===== src/rtl/fft_stage_sequencer.sv =====
// Address/strobe sequencer for an in-place, ping-pong-banked radix-2 DIT FFT.
// Optional feature macro SEQ_STALL_EN adds an i_stall input that freezes the sequencer.
module fft_stage_sequencer #(
    parameter int unsigned LOG2N  = 4,
    parameter int unsigned ADDR_W = LOG2N
) (
    input  logic              i_CLK,
    input  logic              i_RST,
    input  logic              i_start,
`ifdef SEQ_STALL_EN
    input  logic              i_stall,
`endif
    output logic              o_busy,
    output logic              o_done,
    output logic [3:0]        o_stage,
    output logic              o_bank,
    output logic              o_rd_en,
    output logic [ADDR_W-1:0] o_rd_addrA,
    output logic [ADDR_W-1:0] o_rd_addrB,
    output logic [LOG2N-2:0]  o_tw_addr,
    output logic              o_wr_en,
    output logic [ADDR_W-1:0] o_wr_addrA,
    output logic [ADDR_W-1:0] o_wr_addrB
);

    localparam int unsigned   KW     = LOG2N - 1;
    localparam logic [KW-1:0] K_LAST = '1;
    localparam logic [3:0]    S_LAST = 4'(LOG2N - 1);

    typedef enum logic [1:0] {IDLE, RUN, DRAIN, DONE} state_t;

    state_t            state;
    logic [KW-1:0]     k;
    logic [KW-1:0]     k_inc;
    logic              drain_cnt;
    logic              rd_en_q;
    logic              wr_en_q;
    logic              pipe_en;
    logic [ADDR_W-1:0] pipe_a;
    logic [ADDR_W-1:0] pipe_b;
    logic              adv;

    // Lower butterfly address: group base (grp*2*half) plus position within the group.
    function automatic logic [ADDR_W-1:0] base_addr(input logic [3:0] st, input logic [KW-1:0] kk);
        logic [ADDR_W-1:0] kx;
        logic [ADDR_W-1:0] lo_mask;
        kx      = ADDR_W'(kk);
        lo_mask = (ADDR_W'(1) << st) - ADDR_W'(1);
        return ((kx >> st) << (st + 4'd1)) | (kx & lo_mask);
    endfunction

    function automatic logic [ADDR_W-1:0] half_of(input logic [3:0] st);
        return ADDR_W'(1) << st;
    endfunction

    function automatic logic [KW-1:0] tw_of(input logic [3:0] st, input logic [KW-1:0] kk);
        logic [KW-1:0] pos;
        pos = kk & ((KW'(1) << st) - KW'(1));
        return pos << (S_LAST - st);
    endfunction

    assign k_inc = k + KW'(1);

`ifdef SEQ_STALL_EN
    assign adv     = ~i_stall;
`else
    assign adv     = 1'b1;
`endif
    // Strobes are masked while frozen so a held address is never issued twice.
    assign o_rd_en = rd_en_q & adv;
    assign o_wr_en = wr_en_q & adv;

    always_ff @(posedge i_CLK) begin
        if (i_RST) begin
            state      <= IDLE;
            k          <= '0;
            drain_cnt  <= 1'b0;
            o_busy     <= 1'b0;
            o_done     <= 1'b0;
            o_stage    <= '0;
            o_bank     <= 1'b0;
            rd_en_q    <= 1'b0;
            o_rd_addrA <= '0;
            o_rd_addrB <= '0;
            o_tw_addr  <= '0;
            pipe_en    <= 1'b0;
            pipe_a     <= '0;
            pipe_b     <= '0;
            wr_en_q    <= 1'b0;
            o_wr_addrA <= '0;
            o_wr_addrB <= '0;
        end else if (adv) begin
            // Two-cycle write delay: RAM/ROM read latency plus registered butterfly.
            pipe_en    <= rd_en_q;
            pipe_a     <= o_rd_addrA;
            pipe_b     <= o_rd_addrB;
            wr_en_q    <= pipe_en;
            o_wr_addrA <= pipe_a;
            o_wr_addrB <= pipe_b;
            o_done     <= 1'b0;
            case (state)
                IDLE: begin
                    if (i_start) begin
                        state      <= RUN;
                        k          <= '0;
                        o_stage    <= '0;
                        o_bank     <= 1'b0;
                        o_busy     <= 1'b1;
                        rd_en_q    <= 1'b1;
                        o_rd_addrA <= '0;
                        o_rd_addrB <= ADDR_W'(1);
                        o_tw_addr  <= '0;
                    end
                end
                RUN: begin
                    if (k == K_LAST) begin
                        state     <= DRAIN;
                        rd_en_q   <= 1'b0;
                        drain_cnt <= 1'b0;
                    end else begin
                        k          <= k_inc;
                        o_rd_addrA <= base_addr(o_stage, k_inc);
                        o_rd_addrB <= base_addr(o_stage, k_inc) + half_of(o_stage);
                        o_tw_addr  <= tw_of(o_stage, k_inc);
                    end
                end
                DRAIN: begin
                    if (!drain_cnt) begin
                        drain_cnt <= 1'b1;
                    end else begin
                        // Bank flips on every stage exit, so after the last one it names the result bank.
                        o_bank <= ~o_bank;
                        if (o_stage < S_LAST) begin
                            state      <= RUN;
                            k          <= '0;
                            o_stage    <= o_stage + 4'd1;
                            rd_en_q    <= 1'b1;
                            o_rd_addrA <= '0;
                            o_rd_addrB <= half_of(o_stage + 4'd1);
                            o_tw_addr  <= '0;
                        end else begin
                            state  <= DONE;
                            o_busy <= 1'b0;
                            o_done <= 1'b1;
                        end
                    end
                end
                DONE: begin
                    state <= IDLE;
                end
                default: begin
                    state <= IDLE;
                end
            endcase
        end
    end

endmodule


===== config.mk =====
export PLATFORM = ihp-sg13g2
export DESIGN_NAME = fft_stage_sequencer
export DESIGN_NICKNAME = d
export VERILOG_FILES = /design/src/rtl/fft_stage_sequencer.sv
export SDC_FILE = /design/constraint.sdc
export NUM_CORES = 1
export LEC_CHECK = 0
export ABC_AREA = 1
export BUFFER_PORTS_ARGS = -buffer_cell sg13g2_buf_2
export CAP_MARGIN = 0
export CORE_ASPECT_RATIO = 0.6
export CORE_UTILIZATION = 25
export CTS_CLUSTER_DIAMETER = 120
export DETAILED_ROUTE_END_ITERATION = 12
export SETUP_SLACK_MARGIN = 0.4
export SYNTH_ARGS = -nofsm -noshare
export SYNTH_HDL_FRONTEND = slang
export SYNTH_SLANG_ARGS = --single-unit

===== constraint.sdc =====
create_clock -name i_CLK -period 1.4 [get_ports i_CLK]
set_input_delay 0.14 -clock i_CLK [delete_from_list [all_inputs] [get_ports i_CLK]]
set_output_delay 0.14 -clock i_CLK [all_outputs]
set_load 0.005 [all_outputs]

* Word-level counts from Yosys, hierarchy flattened
Index checks and enable logic that the tools add are counted.
Cells by class: magnitude comparators 1, bitwise logic cells 6, $mul 0, mux-type cells 38, shifts and indexed selects 6, add/subtract/negate cells 6, reduce and logical (&&, ||, !) cells 12, divide/modulo/power cells 0, equality and inequality tests 10
Operators with widths (count):
- $mux W4 | 10
- $pmux W4 S3 | 2
- $pmux W3 S3 | 2
- $mux W3 | 5
- $ne A2 B2 Y1 const B | 6
- $reduce_and A5 Y1 | 2
- $mux W1 | 9
- $mux W2 | 4
- $pmux W2 S4 | 1
- $pmux W4 S2 | 1
- $reduce_and A4 Y1 | 2
- $shl A1 B4 Y4 const A | 2
- $pmux W1 S2 | 3
- $reduce_and A3 Y1 | 2
- $add A4 B1 Y4 const B | 1
- $add A4 B4 Y4 | 1
- $and A3 B4 Y4 | 1
- $eq A2 B2 Y1 const B | 2
- $lt A4 B2 Y1 const B | 1
- $or A4 B4 Y4 | 1
- $reduce_bool A2 Y1 | 2
- $shl A1 B4 Y3 const A | 1
- $shl A3 B4 Y3 | 1
- $shl A4 B4 Y4 | 1
- other kinds (14) | 16
Word-level totals: output and inout port bits 28, flip-flop bits (word level) 43, word-level logic and storage cells 96, bits in read-only memories 0, bits of input ports 3, bits in latches 0, memories 0, bits in writable memories 0

* Logic depth before layout (Yosys ltp)
Gate-level depths: netlist of run 1.
depth after elaboration 7, mapped depth 12, gate-level depth less buffers 11

* Worst setup path before layout of run 1
No wires, ideal clock.
kind register -> register, start reg o_stage[0], end reg o_rd_addrB[3], library setup time 0.118 ns, buffers on the path 2, cell stages (with the launch flop) 11, clock period less this slack 1.092 ns, required time 1.282 ns, arrival time 0.974 ns, slack 0.308 ns, cells stage by stage dfrbpq_1 -> buf_16 -> inv_8 -> o21ai_1 -> inv_2 -> nor2_2 -> nor2_2 -> nor2_2 -> buf_8 -> a21oi_1 -> nor2b_2
Between the ends: word-level cells in the longest chain between the ends 7, elaborated cells on any way between the ends 16, classes of those cells add/sub (3); order compare (1); eq/ne (1); shift (4); mux (4); bitwise (2); reduce/logical (1)
RTL lines:
- start, declared | RTL line 15 | output logic [3:0] o_stage,
- start signal, assigned | RTL line 136 | o_stage <= o_stage + 4'd1;
- branches (longest 7 deep; another with $add A4 B1 Y4)
- end signal, assigned | RTL line 123 | o_rd_addrB <= base_addr(o_stage, k_inc) + half_of(o_stage);
- end signal, assigned | RTL line 139 | o_rd_addrB <= half_of(o_stage + 4'd1);
- end, declared | RTL line 19 | output logic [ADDR_W-1:0] o_rd_addrB,
Several ways; the timed one is not identified. The select of a mux whose other input is x is not followed. A chain may end at the register's enable or synchronous reset.

* Worst setup path in the final report of run 1
start reg o_stage[0], end reg o_rd_addrA[3]
Between the ends: word-level cells in the longest chain between the ends 6, elaborated cells on any way between the ends 12, classes of those cells add/sub (2); order compare (1); eq/ne (1); shift (3); mux (2); bitwise (2); reduce/logical (1)
RTL lines:
- branches (longest 6 deep; another with $add A4 B1 Y4)
- end signal, assigned | RTL line 122 | o_rd_addrA <= base_addr(o_stage, k_inc);
- end, declared | RTL line 18 | output logic [ADDR_W-1:0] o_rd_addrA,
Several ways; the timed one is not identified. The select of a mux whose other input is x is not followed.

==> results of run 1 <==
-- worst paths after layout --
path                            startpoint       endpoint  slack [ns]  cells past startpoint
worst max-delay path            o_stage[0]  o_rd_addrA[3]        0.29                     11
worst min-delay path                 i_RST      pipe_a[1]        0.18                      2
worst max register to register  o_stage[0]  o_rd_addrA[3]        0.29                     11
worst min register to register   pipe_b[1]  o_wr_addrB[1]        0.26                      1
-- routing by layer --
metal	global-route usage [%]	vias to the layer above	wire [µm]
Metal4	0.0191	0	305
Metal5	0	-	0
Metal3	7.48	66	3640
Metal1	-	906	-
Metal2	8.38	686	3290
-- cells by family after synthesis --
| group | synth area share (%) |
|---|---|
| compound gates | 9.69 |
| xor+xnor | 0.402 |
| buf+inv | 7.99 |
| flops | 58.3 |
| other cells | 0.201 |
| simple gates | 23.4 |
-- state kept, by name, indices dropped and copies added, names as in the netlist, 2 cells and up --
register	flops
o_rd_addrA	4
o_rd_addrB	4
o_stage	4
o_wr_addrA	4
o_wr_addrB	4
pipe_a	4
pipe_b	4
k	3
o_tw_addr	3
state	2
-- final cells by class --
type | count | area share [%]
Tie cell | 43 | 6.51
Multi-Input combinational cell | 138 | 26.9
Clock inverter | 5 | 0.568
Inverter | 23 | 3.60
Timing Repair Buffer | 65 | 13.6
Clock buffer | 11 | 4.73
Sequential cell | 43 | 44.1
-- critical path, delay by kind of cell, from the launching register on --
kind | cells | cell delay [ns]
buffers and inverters | 5 | 0.34
and+or+nand+nor | 4 | 0.23
DFF | 1 | 0.24
AOI/OAI and AO/OA | 2 | 0.20
-- cells in the final DEF (no fill, tap or decap), drive strengths merged --
cell,n
nand3,9
tiehi,43
a22oi,5
xnor2,1
nand4,1
nor2,27
nor2b,20
and2,1
buf,76
nand2,30
nand2b,2
inv,28
dfrbpq,43
nor3,7
o21ai,17
a21oi,15
or2,1
nor4,2
-- power groups by stage --
stage          clock network [W]  registers, W  logic (W)
2_1_floorplan                  0       0.00184   0.000249
3_3_place_gp                   0       0.00185   0.000330
3_5_place_dp                   0       0.00185   0.000333
4_1_cts                 0.000851       0.00184   0.000382
5_1_grt                 0.000902       0.00185   0.000515
6_report                0.000820       0.00184   0.000468
-- through the flow --
step	cell area [µm²]	util (%)	power [W]	setup WS (ns)	cells
global placement	4140	29.5	0.00218	0.226	289
floorplan	3920	-	0.00209	0.353	254
global route	4790	34.2	0.00327	0.226	328
CTS	4550	32.4	0.00307	0.286	315
finish	4790	34.2	0.00313	0.289	328
detailed placement	4140	29.5	0.00219	0.145	289
-- timing repair --
action / 4_1_cts / 5_1_grt
endpoints found under the setup margin: 17 / 21
setup buffers: 10 / 13
pin swaps: 5 / 13
gates resized for setup: 17 / 29
==> flow_metrics.env, run 1 <==
export IMPL_worstMarginPinSlew_ns=0.187
export IMPL_start_util_pct=25.8
export IMPL_worst_clock_skew_ns=0.00253
export IMPL_p_comb_share_pct=15.0
export IMPL_clk_latency_ns=0.17
export IMPL_critPathArrivalTime_ns=1.16
export IMPL_core_area_mm2=0.0140
export IMPL_crit_path_frequent_cell="nor2_2"
export IMPL_ys_top_cells_by_count="43 x dfrbpq_1, 28 x nand2_1, 21 x nor2_1"
export IMPL_die_height_um=128
export IMPL_grt_overflow_total=0
export IMPL_setup_violations=0
export IMPL_power_density_mw_per_mm2=653
export IMPL_antenna_found_initial=0
export IMPL_tap_cells=0
export IMPL_drv_fanout=0
export IMPL_regArea_mm2=0.00212
export IMPL_synth_largest_area_cell="dfrbpq_1"
export IMPL_hold_buffers=0
export IMPL_min_path_type="input port to flop"
export IMPL_synthTopCellsByArea="dfrbpq_1 58%, nand2_1 5.6%, nor2b_1 4.5%, o21ai_1 4.3%, nor2_1 4.2%"
export IMPL_grt_setup_unrepaired="true"
export IMPL_maxCapViolCount=0
export IMPL_switching_power_w=0.000610
export IMPL_drcViolationCount=0
export IMPL_fin_crit_ns=1.11
export IMPL_rows=24
export IMPL_wirelength_um=7240
export IMPL_worstSetupStartpointType="flop"
export IMPL_critical_path_slowest_cell="dfrbpq_2"
export IMPL_drv_slew=0
export IMPL_cts_sinks=43
export IMPL_crit_required_ns=1.45
export IMPL_final_hold_viol_count=0
export IMPL_yosys_cell_count_top_type="dfrbpq_1"
export IMPL_cts_root_buf="buf_8"
export IMPL_grt_first_pass_wirelength_um=10400
export IMPL_synthDistinctLibCells=27
export IMPL_grt_pass1_vias=1596
export IMPL_dieArea_mm2=0.0244
export IMPL_nFillCells=926
export IMPL_ys_warn_count=1
export IMPL_netlist_area_mm2=0.00361
export IMPL_relSlewSlack_pct=92.5
export IMPL_whs_ns=0.177
export IMPL_period_share_pct=79.3
export IMPL_end_kind="flop"
export IMPL_synthToLayoutAreaGrowth_pct=32.7
export IMPL_ys_flop_type="dfrbpq_1"
export IMPL_cp_max_fo=5
export IMPL_yosys_register_bits=43
export IMPL_intPower_w=0.00252
export IMPL_syn_inst=212
export IMPL_diodes=0
export IMPL_crit_chain="inv_8, o21ai_1, inv_2, nor2_2, nor2_2, nor2_2, buf_8, buf_8, nor2_2, buf_1, a21oi_2"
export IMPL_yosysSeqAreaShare_pct=58.3
export IMPL_port_buffers=30
export IMPL_seqPwrFrac_pct=58.8
export IMPL_clockBufferDepth=2
export IMPL_max_stage_delay_ns=0.24
export IMPL_path_clk_slew_ns=0.03
export IMPL_cts_tree="done"
export IMPL_p_leak_nw=600
export IMPL_io_pin_count=31
export IMPL_path_class="flop to flop"
export IMPL_syn_area_per_cell_um2=17.0
export IMPL_antenna_left=0
export IMPL_first_pass_iters=4
export IMPL_nets=326
export IMPL_vias_per_cell=5.05
export IMPL_vias=1658
export IMPL_fmax_mhz=900
export IMPL_ir_worst_vdd_uv=11100
export IMPL_gp_congestion=0.488
export IMPL_wl_per_cell_um=22.1
export IMPL_power_frac_clock_pct=26.2
export IMPL_htreeDepth=3
export IMPL_multi_input_area_mm2=0.00129
export IMPL_grtUsageTotal_pct=3.95
export IMPL_status="finished, final reports clean"
export IMPL_synth_top_cell_area_share_pct=58.3
export IMPL_die_x_um=190
export IMPL_sw_frac_of_total_pct=19.5
export IMPL_final_setup_tns_ns=0
export IMPL_grt_max_degree=9
export IMPL_cts_buffers=9
export IMPL_dp_hpwl_um=5280
export IMPL_drt_iter0_markers=73
export IMPL_post_route_cells_drive_above_1_share_pct=28.4
(Power assumes the default switching activity.)
==> run 2, diff against run 1 <==
--- a/config.mk
+++ b/config.mk
@@ -5,7 +5,7 @@
 export SDC_FILE = /design/constraint.sdc
 export NUM_CORES = 1
 export LEC_CHECK = 0
-export ABC_AREA = 1
+export ABC_AREA = 0
 export BUFFER_PORTS_ARGS = -buffer_cell sg13g2_buf_2
 export CAP_MARGIN = 0
 export CORE_ASPECT_RATIO = 0.6
==> constraint.sdc (replaced) <==
create_clock -name i_CLK -period 1.05 [get_ports i_CLK]
set_input_delay 0.105 -clock i_CLK [delete_from_list [all_inputs] [get_ports i_CLK]]
set_output_delay 0.105 -clock i_CLK [all_outputs]
set_load 0.005 [all_outputs]
==> run 2 against run 1 <==
Compared with the run above:
- worst setup slack lost 0.28 ns
- critical path depth is 4 lower
- die area shrank 1.6%
- non-clock buffer count grew 36
- sequential power up 25%
- cell count rose by 4.3%
- wire length rose by 4.1%
- hold slack worse by 0.065 ns
==> flow_metrics.env, run 2 <==
export IMPL_status="finished, final reports clean"
export IMPL_fmax_mhz=965
export IMPL_core_area_mm2=0.0139
export IMPL_power_density_mw_per_mm2=713
export IMPL_yosys_cell_count_top_type="dfrbpq_1"
export IMPL_grt_overflow_total=0
export IMPL_ys_warn_count=1
export IMPL_seqPwrFrac_pct=63.3
export IMPL_maxCapViolCount=0
export IMPL_cts_root_buf="buf_8"
export IMPL_crit_required_ns=1.09
export IMPL_ys_top_cells_by_count="43 x dfrbpq_1, 20 x nor2b_1, 17 x a21oi_1"
export IMPL_wl_per_cell_um=22.0
export IMPL_ir_worst_vdd_uv=5550
export IMPL_hold_buffers=0
export IMPL_whs_ns=0.111
export IMPL_syn_area_per_cell_um2=18.2
export IMPL_path_clk_slew_ns=0.03
export IMPL_syn_inst=194
export IMPL_antenna_left=0
export IMPL_critPathArrivalTime_ns=1.08
export IMPL_die_height_um=127
export IMPL_power_frac_clock_pct=30.2
export IMPL_worstSetupStartpointType="flop"
export IMPL_sw_frac_of_total_pct=15.7
export IMPL_multi_input_area_mm2=0.00133
export IMPL_rows=24
export IMPL_drv_slew=0
export IMPL_synthToLayoutAreaGrowth_pct=44.5
export IMPL_synth_top_cell_area_share_pct=59.6
export IMPL_setup_violations=0
export IMPL_drv_fanout=0
export IMPL_start_util_pct=25.5
export IMPL_grt_first_pass_wirelength_um=11500
export IMPL_p_leak_nw=574
export IMPL_setup_ws_ns=0.0138
export IMPL_grtUsageTotal_pct=4.41
export IMPL_port_buffers=30
export IMPL_nets=340
export IMPL_first_pass_iters=4
export IMPL_min_path_type="input port to flop"
export IMPL_postPlaceCellArea_mm2=0.00426
export IMPL_cts_buffers=9
export IMPL_fin_total_pwr_w=0.00364
export IMPL_stdcell_count=342
export IMPL_yosysSeqAreaShare_pct=59.6
export IMPL_grt_max_degree=9
export IMPL_drcViolationCount=0
export IMPL_wirelength_um=7540
export IMPL_worstReg2RegStart="o_stage[2]"
export IMPL_clockBufferDepth=2
export IMPL_post_route_cells_drive_above_1_share_pct=28.9
export IMPL_netlist_area_mm2=0.00354
export IMPL_synthDistinctLibCells=31
export IMPL_cts_tree="done"
export IMPL_relSlewSlack_pct=93.1
export IMPL_critical_path_startpoint="o_stage[2]"
export IMPL_cp_max_fo=5
export IMPL_dp_cells=290
export IMPL_intPower_w=0.00307
export IMPL_path_class="flop to flop"
export IMPL_final_hold_viol_count=0
export IMPL_fin_crit_ns=1.04
export IMPL_grt_setup_unrepaired="true"
export IMPL_vias=1710
export IMPL_diodes=0
export IMPL_htreeDepth=3
export IMPL_clk_latency_ns=0.18
export IMPL_vias_per_cell=5.00
export IMPL_detailedPlace_worstSlack_ns=-0.00484
export IMPL_drt_iter0_markers=75
export IMPL_period_share_pct=98.7
export IMPL_worst_clock_skew_ns=0.00252
export IMPL_layout_commonest_cell="buf_1"
export IMPL_synthTopCellsByArea="dfrbpq_1 60%, nor2b_1 5.1%, a21oi_1 4.4%, nand2_1 3.1%, o21ai_1 2.8%"
export IMPL_gp_congestion=0.491
export IMPL_dieArea_mm2=0.0240
export IMPL_cts_sinks=43
export IMPL_layout_common_cells="45 x buf_1, 43 x tiehi, 43 x buf_2"
export IMPL_switching_power_w=0.000573
export IMPL_nFillCells=918
export IMPL_grt_pass1_vias=1778
export IMPL_holdCritStartpoint="i_RST"
export IMPL_die_x_um=189
export IMPL_ys_flop_type="dfrbpq_1"
export IMPL_regArea_mm2=0.00212
export IMPL_io_pin_count=31
export IMPL_p_comb_share_pct=6.6
export IMPL_dp_hpwl_um=5270
export IMPL_antenna_found_initial=0
export IMPL_synth_largest_area_cell="dfrbpq_1"
export IMPL_end_kind="flop"
export IMPL_worstMarginPinSlew_ns=0.172
export IMPL_yosys_register_bits=43
export IMPL_tap_cells=0
export IMPL_final_cell_area_mm2=0.00511
==> run 2: changes by cell type after synthesis, moves of 4 or more <==
cell | before | now
a221oi_1 | 0 | 4
nor2_1 | 21 | 13
nor2_2 | 6 | 1
and2_1 | 1 | 6
o21ai_1 | 17 | 11
nand3_1 | 9 | 5
inv_1 | 17 | 8
nand2b_1 | 2 | 8
nand2_1 | 28 | 15
inv_2 | 4 | 0
==> run 2: area by class of cell <==
type | count | share of cell area [%]
inverter | 8 | 0.923
tie | 43 | 6.11
sequential | 43 | 41.5
timing repair buffer | 101 | 20.5
clock inverter | 5 | 0.533
clock buffer | 11 | 4.44
multi-input combinational | 131 | 26.0
==> run 2: layer usage <==
layer / vias up / GRT usage, % / wire length (µm) / part of all wire, %
Metal5: - / 0 / 0 / 0
Metal4: 0 / 0.175 / 200 / 2.7
Metal3: 32 / 7.70 / 3550 / 47
Metal2: 737 / 10.1 / 3790 / 50
Metal1: 941 / - / - / -
==> run 2: through the flow <==
step | util [%] | setup TNS [ns]
floorplan | - | 0
global placement | 30.6 | 0
global route | 36.8 | -0.538
detailed placement | 30.7 | -0.00880
finish | 36.8 | 0
CTS | 35.1 | 0
==> run 2: final timing paths <==
check	slack, ns	end	depth (start not counted)
hold reg to reg	0.26	o_wr_addrB[1]	1
hold / removal	0.11	state[1]	2
setup / recovery	0.01	o_rd_addrB[2]	7
setup reg to reg	0.01	o_rd_addrB[2]	7
==> run 2: power groups by stage <==
stage	clock network (W)	logic, W	registers, W
6_report	0.00110	0.000239	0.00230
5_1_grt	0.00122	0.000265	0.00230
4_1_cts	0.00115	0.000221	0.00230
3_5_place_dp	0	0.000183	0.00232
3_3_place_gp	0	0.000182	0.00232
2_1_floorplan	0	0.000123	0.00232
==> run 2: cell families after synthesis <==
group / after synthesis / share of synthesized area, %
and+or+nand+nor: 88 / 22.3
DFF: 43 / 59.6
AOI/OAI and AO/OA: 39 / 11.0
buffers and inverters: 19 / 5.18
xor gates and xnor gates: 3 / 1.23
muxes: 1 / 0.513
other: 1 / 0.205
==> run 2: what timing repair did <==
| item | 4_1_cts | 5_1_grt |
|---|---|---|
| pin swaps | 19 | 18 |
| endpoints found under the setup margin | 29 | 29 |
| gates resized for setup | 39 | 20 |
| setup buffers | 23 | 13 |
==> run 2: critical path, stage by stage (launching register included) <==
cell and delay (ns):
dfrbpq_2 0.20, nor2_2 0.07, buf_1 0.07, buf_2 0.08
a21oi_2 0.08, nor3_2 0.05, or4_1 0.21, a221oi_1 0.13
==> run 3, diff against run 2 <==
--- a/config.mk
+++ b/config.mk
@@ -5,7 +5,7 @@
 export SDC_FILE = /design/constraint.sdc
 export NUM_CORES = 1
 export LEC_CHECK = 0
-export ABC_AREA = 0
+export ABC_AREA = 1
 export BUFFER_PORTS_ARGS = -buffer_cell sg13g2_buf_2
 export CAP_MARGIN = 0
 export CORE_ASPECT_RATIO = 0.6
==> run 3 against run 2 <==
Compared with the run above:
- the run now ends with setup timing unresolved
- design area shrank 2.4%
- combinational power rose to 2.7 times the previous value
- sequential share of layout area up 1.0 points
- cell count grew 1.8%
- first-iteration DRC count grew 88%
- critical path depth increased by 4
- worst setup slack got worse by 0.086 ns
- highest routed layer unchanged
==> flow_metrics.env, run 3 (synthesis results as in run 1) <==
export IMPL_worstSetupStartpointType="flop"
export IMPL_die_height_um=128
export IMPL_whs_ns=0.116
export IMPL_end_kind="flop"
export IMPL_relSlewSlack_pct=90.2
export IMPL_cts_root_buf="buf_8"
export IMPL_path_clk_slew_ns=0.03
export IMPL_fmax_mhz=891
export IMPL_antenna_found_initial=0
export IMPL_vias=1731
export IMPL_grtUsageTotal_pct=4.30
export IMPL_fin_crit_ns=1.12
export IMPL_path_class="flop to flop"
export IMPL_clockBufferDepth=2
export IMPL_hold_depth=2
export IMPL_rr_worst_depth=11
export IMPL_maxCapViolCount=0
export IMPL_clk_latency_ns=0.18
export IMPL_grt_max_degree=9
export IMPL_wl_per_cell_um=21.4
export IMPL_worstMarginPinSlew_ns=0.247
export IMPL_wirelength_um=7450
export IMPL_period_share_pct=107
export IMPL_dieArea_mm2=0.0244
export IMPL_drv_slew=0
export IMPL_setup_ws_ns=-0.0720
export IMPL_io_pin_count=31
export IMPL_diodes=0
export IMPL_fin_total_pwr_w=0.00419
export IMPL_cp_max_fo=8
export IMPL_critPathArrivalTime_ns=1.18
export IMPL_ff2ff_setup_slack_ns=-0.07
export IMPL_cp_top_family="simple AND/OR/NAND/NOR gates"
export IMPL_post_route_cells_drive_above_1_share_pct=31.3
export IMPL_grt_pass1_vias=1809
export IMPL_nets=348
export IMPL_cts_tree="done"
export IMPL_worstReg2RegStart="o_stage[0]"
export IMPL_htreeDepth=3
export IMPL_first_pass_iters=4
export IMPL_worst_clock_skew_ns=0.00626
export IMPL_crit_required_ns=1.11
export IMPL_critical_path_slowest_cell="dfrbpq_2"
export IMPL_vias_per_cell=4.97
export IMPL_status="complete, but fails checks"
export IMPL_crit_cells=11
export IMPL_min_path_type="input port to flop"
export IMPL_grt_setup_unrepaired="true"
export IMPL_die_x_um=190
export IMPL_critical_path_startpoint="o_stage[0]"
export IMPL_gp_congestion=0.471
export IMPL_p_leak_nw=592
export IMPL_tap_cells=0
export IMPL_grt_first_pass_wirelength_um=11500
export IMPL_crit_buf_inv=3
export IMPL_cp_endpoint="o_rd_addrB[3]"
export IMPL_hold_buffers=0
export IMPL_ir_worst_vdd_uv=12500
export IMPL_final_hold_viol_count=0
export IMPL_grt_overflow_total=0
export IMPL_layout_common_cells="43 x tiehi, 41 x buf_2, 40 x buf_1"
export IMPL_detailedPlace_worstSlack_ns=-0.0654
export IMPL_power_density_mw_per_mm2=841
export IMPL_reg2reg_to="o_rd_addrB[3]"
export IMPL_antenna_left=0
export IMPL_postPlaceCellArea_mm2=0.00431
export IMPL_start_util_pct=25.8
export IMPL_drcViolationCount=0
export IMPL_synthToLayoutAreaGrowth_pct=38.0
export IMPL_rows=24
export IMPL_crit_path_frequent_cell="nor2_2"
export IMPL_core_area_mm2=0.0140
export IMPL_crit_chain="inv_8, o21ai_1, inv_2, nor2_2, nor2_2, nor2_2, buf_8, nor2_2, nand2_2, nor2b_2, nor2b_2"
export IMPL_dp_hpwl_um=5390
export IMPL_layout_commonest_cell="tiehi"
export IMPL_setup_violations=13
export IMPL_max_stage_delay_ns=0.23
export IMPL_final_setup_tns_ns=-0.515
export IMPL_drv_fanout=0
export IMPL_drt_iter0_markers=141
export IMPL_cts_sinks=43
export IMPL_violations="setup timing"
export IMPL_final_cell_area_mm2=0.00499
export IMPL_port_buffers=30
export IMPL_cts_buffers=9
[run 3: cell count changes in the layout (fill, tap and decap cells not counted), moves of 5 or more]
cell / change
nand2b_1: -6
inv_1: +8
nand2_1: +13
nor2_2: +10
o21ai_1: +6
buf_8: -8
a21oi_1: -5
buf_1: -5
[run 3: cell type report]
cell class | instances | area [µm²]
repair buffers | 87 | 804
flip-flops and latches | 43 | 2120
tie cells | 43 | 312
clock buffers | 9 | 212
fillers | 905 | 9040
inverters | 23 | 163
clock inverters | 5 | 27.2
multi-input cells | 138 | 1350
[run 3: report_power, final]
group / total [W] / switching (W) / internal (W)
registers: 0.00246 / 0.0000533 / 0.00240
clock network: 0.00109 / 0.000443 / 0.000644
logic: 0.000649 / 0.000351 / 0.000298
[run 3: repair_timing]
action,4_1_cts,5_1_grt
gates cloned,0,0
setup endpoints to repair,28,29
pin swaps,10,9
gates resized for setup,35,18
setup buffers,16,10
[run 3: stage by stage]
step | instances | util (%)
finish | 348 | 35.6
global route | 348 | 35.6
detailed placement | 308 | 30.7
floorplan | 254 | -
global placement | 308 | 30.7
CTS | 338 | 34.3
[run 3: how the worst min path moves through the flow]
stage                    from            end
global route            i_RST       state[0]
detailed placement  pipe_b[0]  o_wr_addrB[0]
CTS                     i_RST       state[0]
floorplan               i_RST      pipe_a[1]
finish                  i_RST       state[0]
global placement    pipe_a[3]  o_wr_addrA[3]
[run 3: routing by layer]
layer   routed length, µm  vias up  global-route usage [%]
Metal3               3710       38                    8.11
Metal1                  -      949                       -
Metal5                  0        -                       0
Metal4                180        0                       0
Metal2               3560      744                    9.14
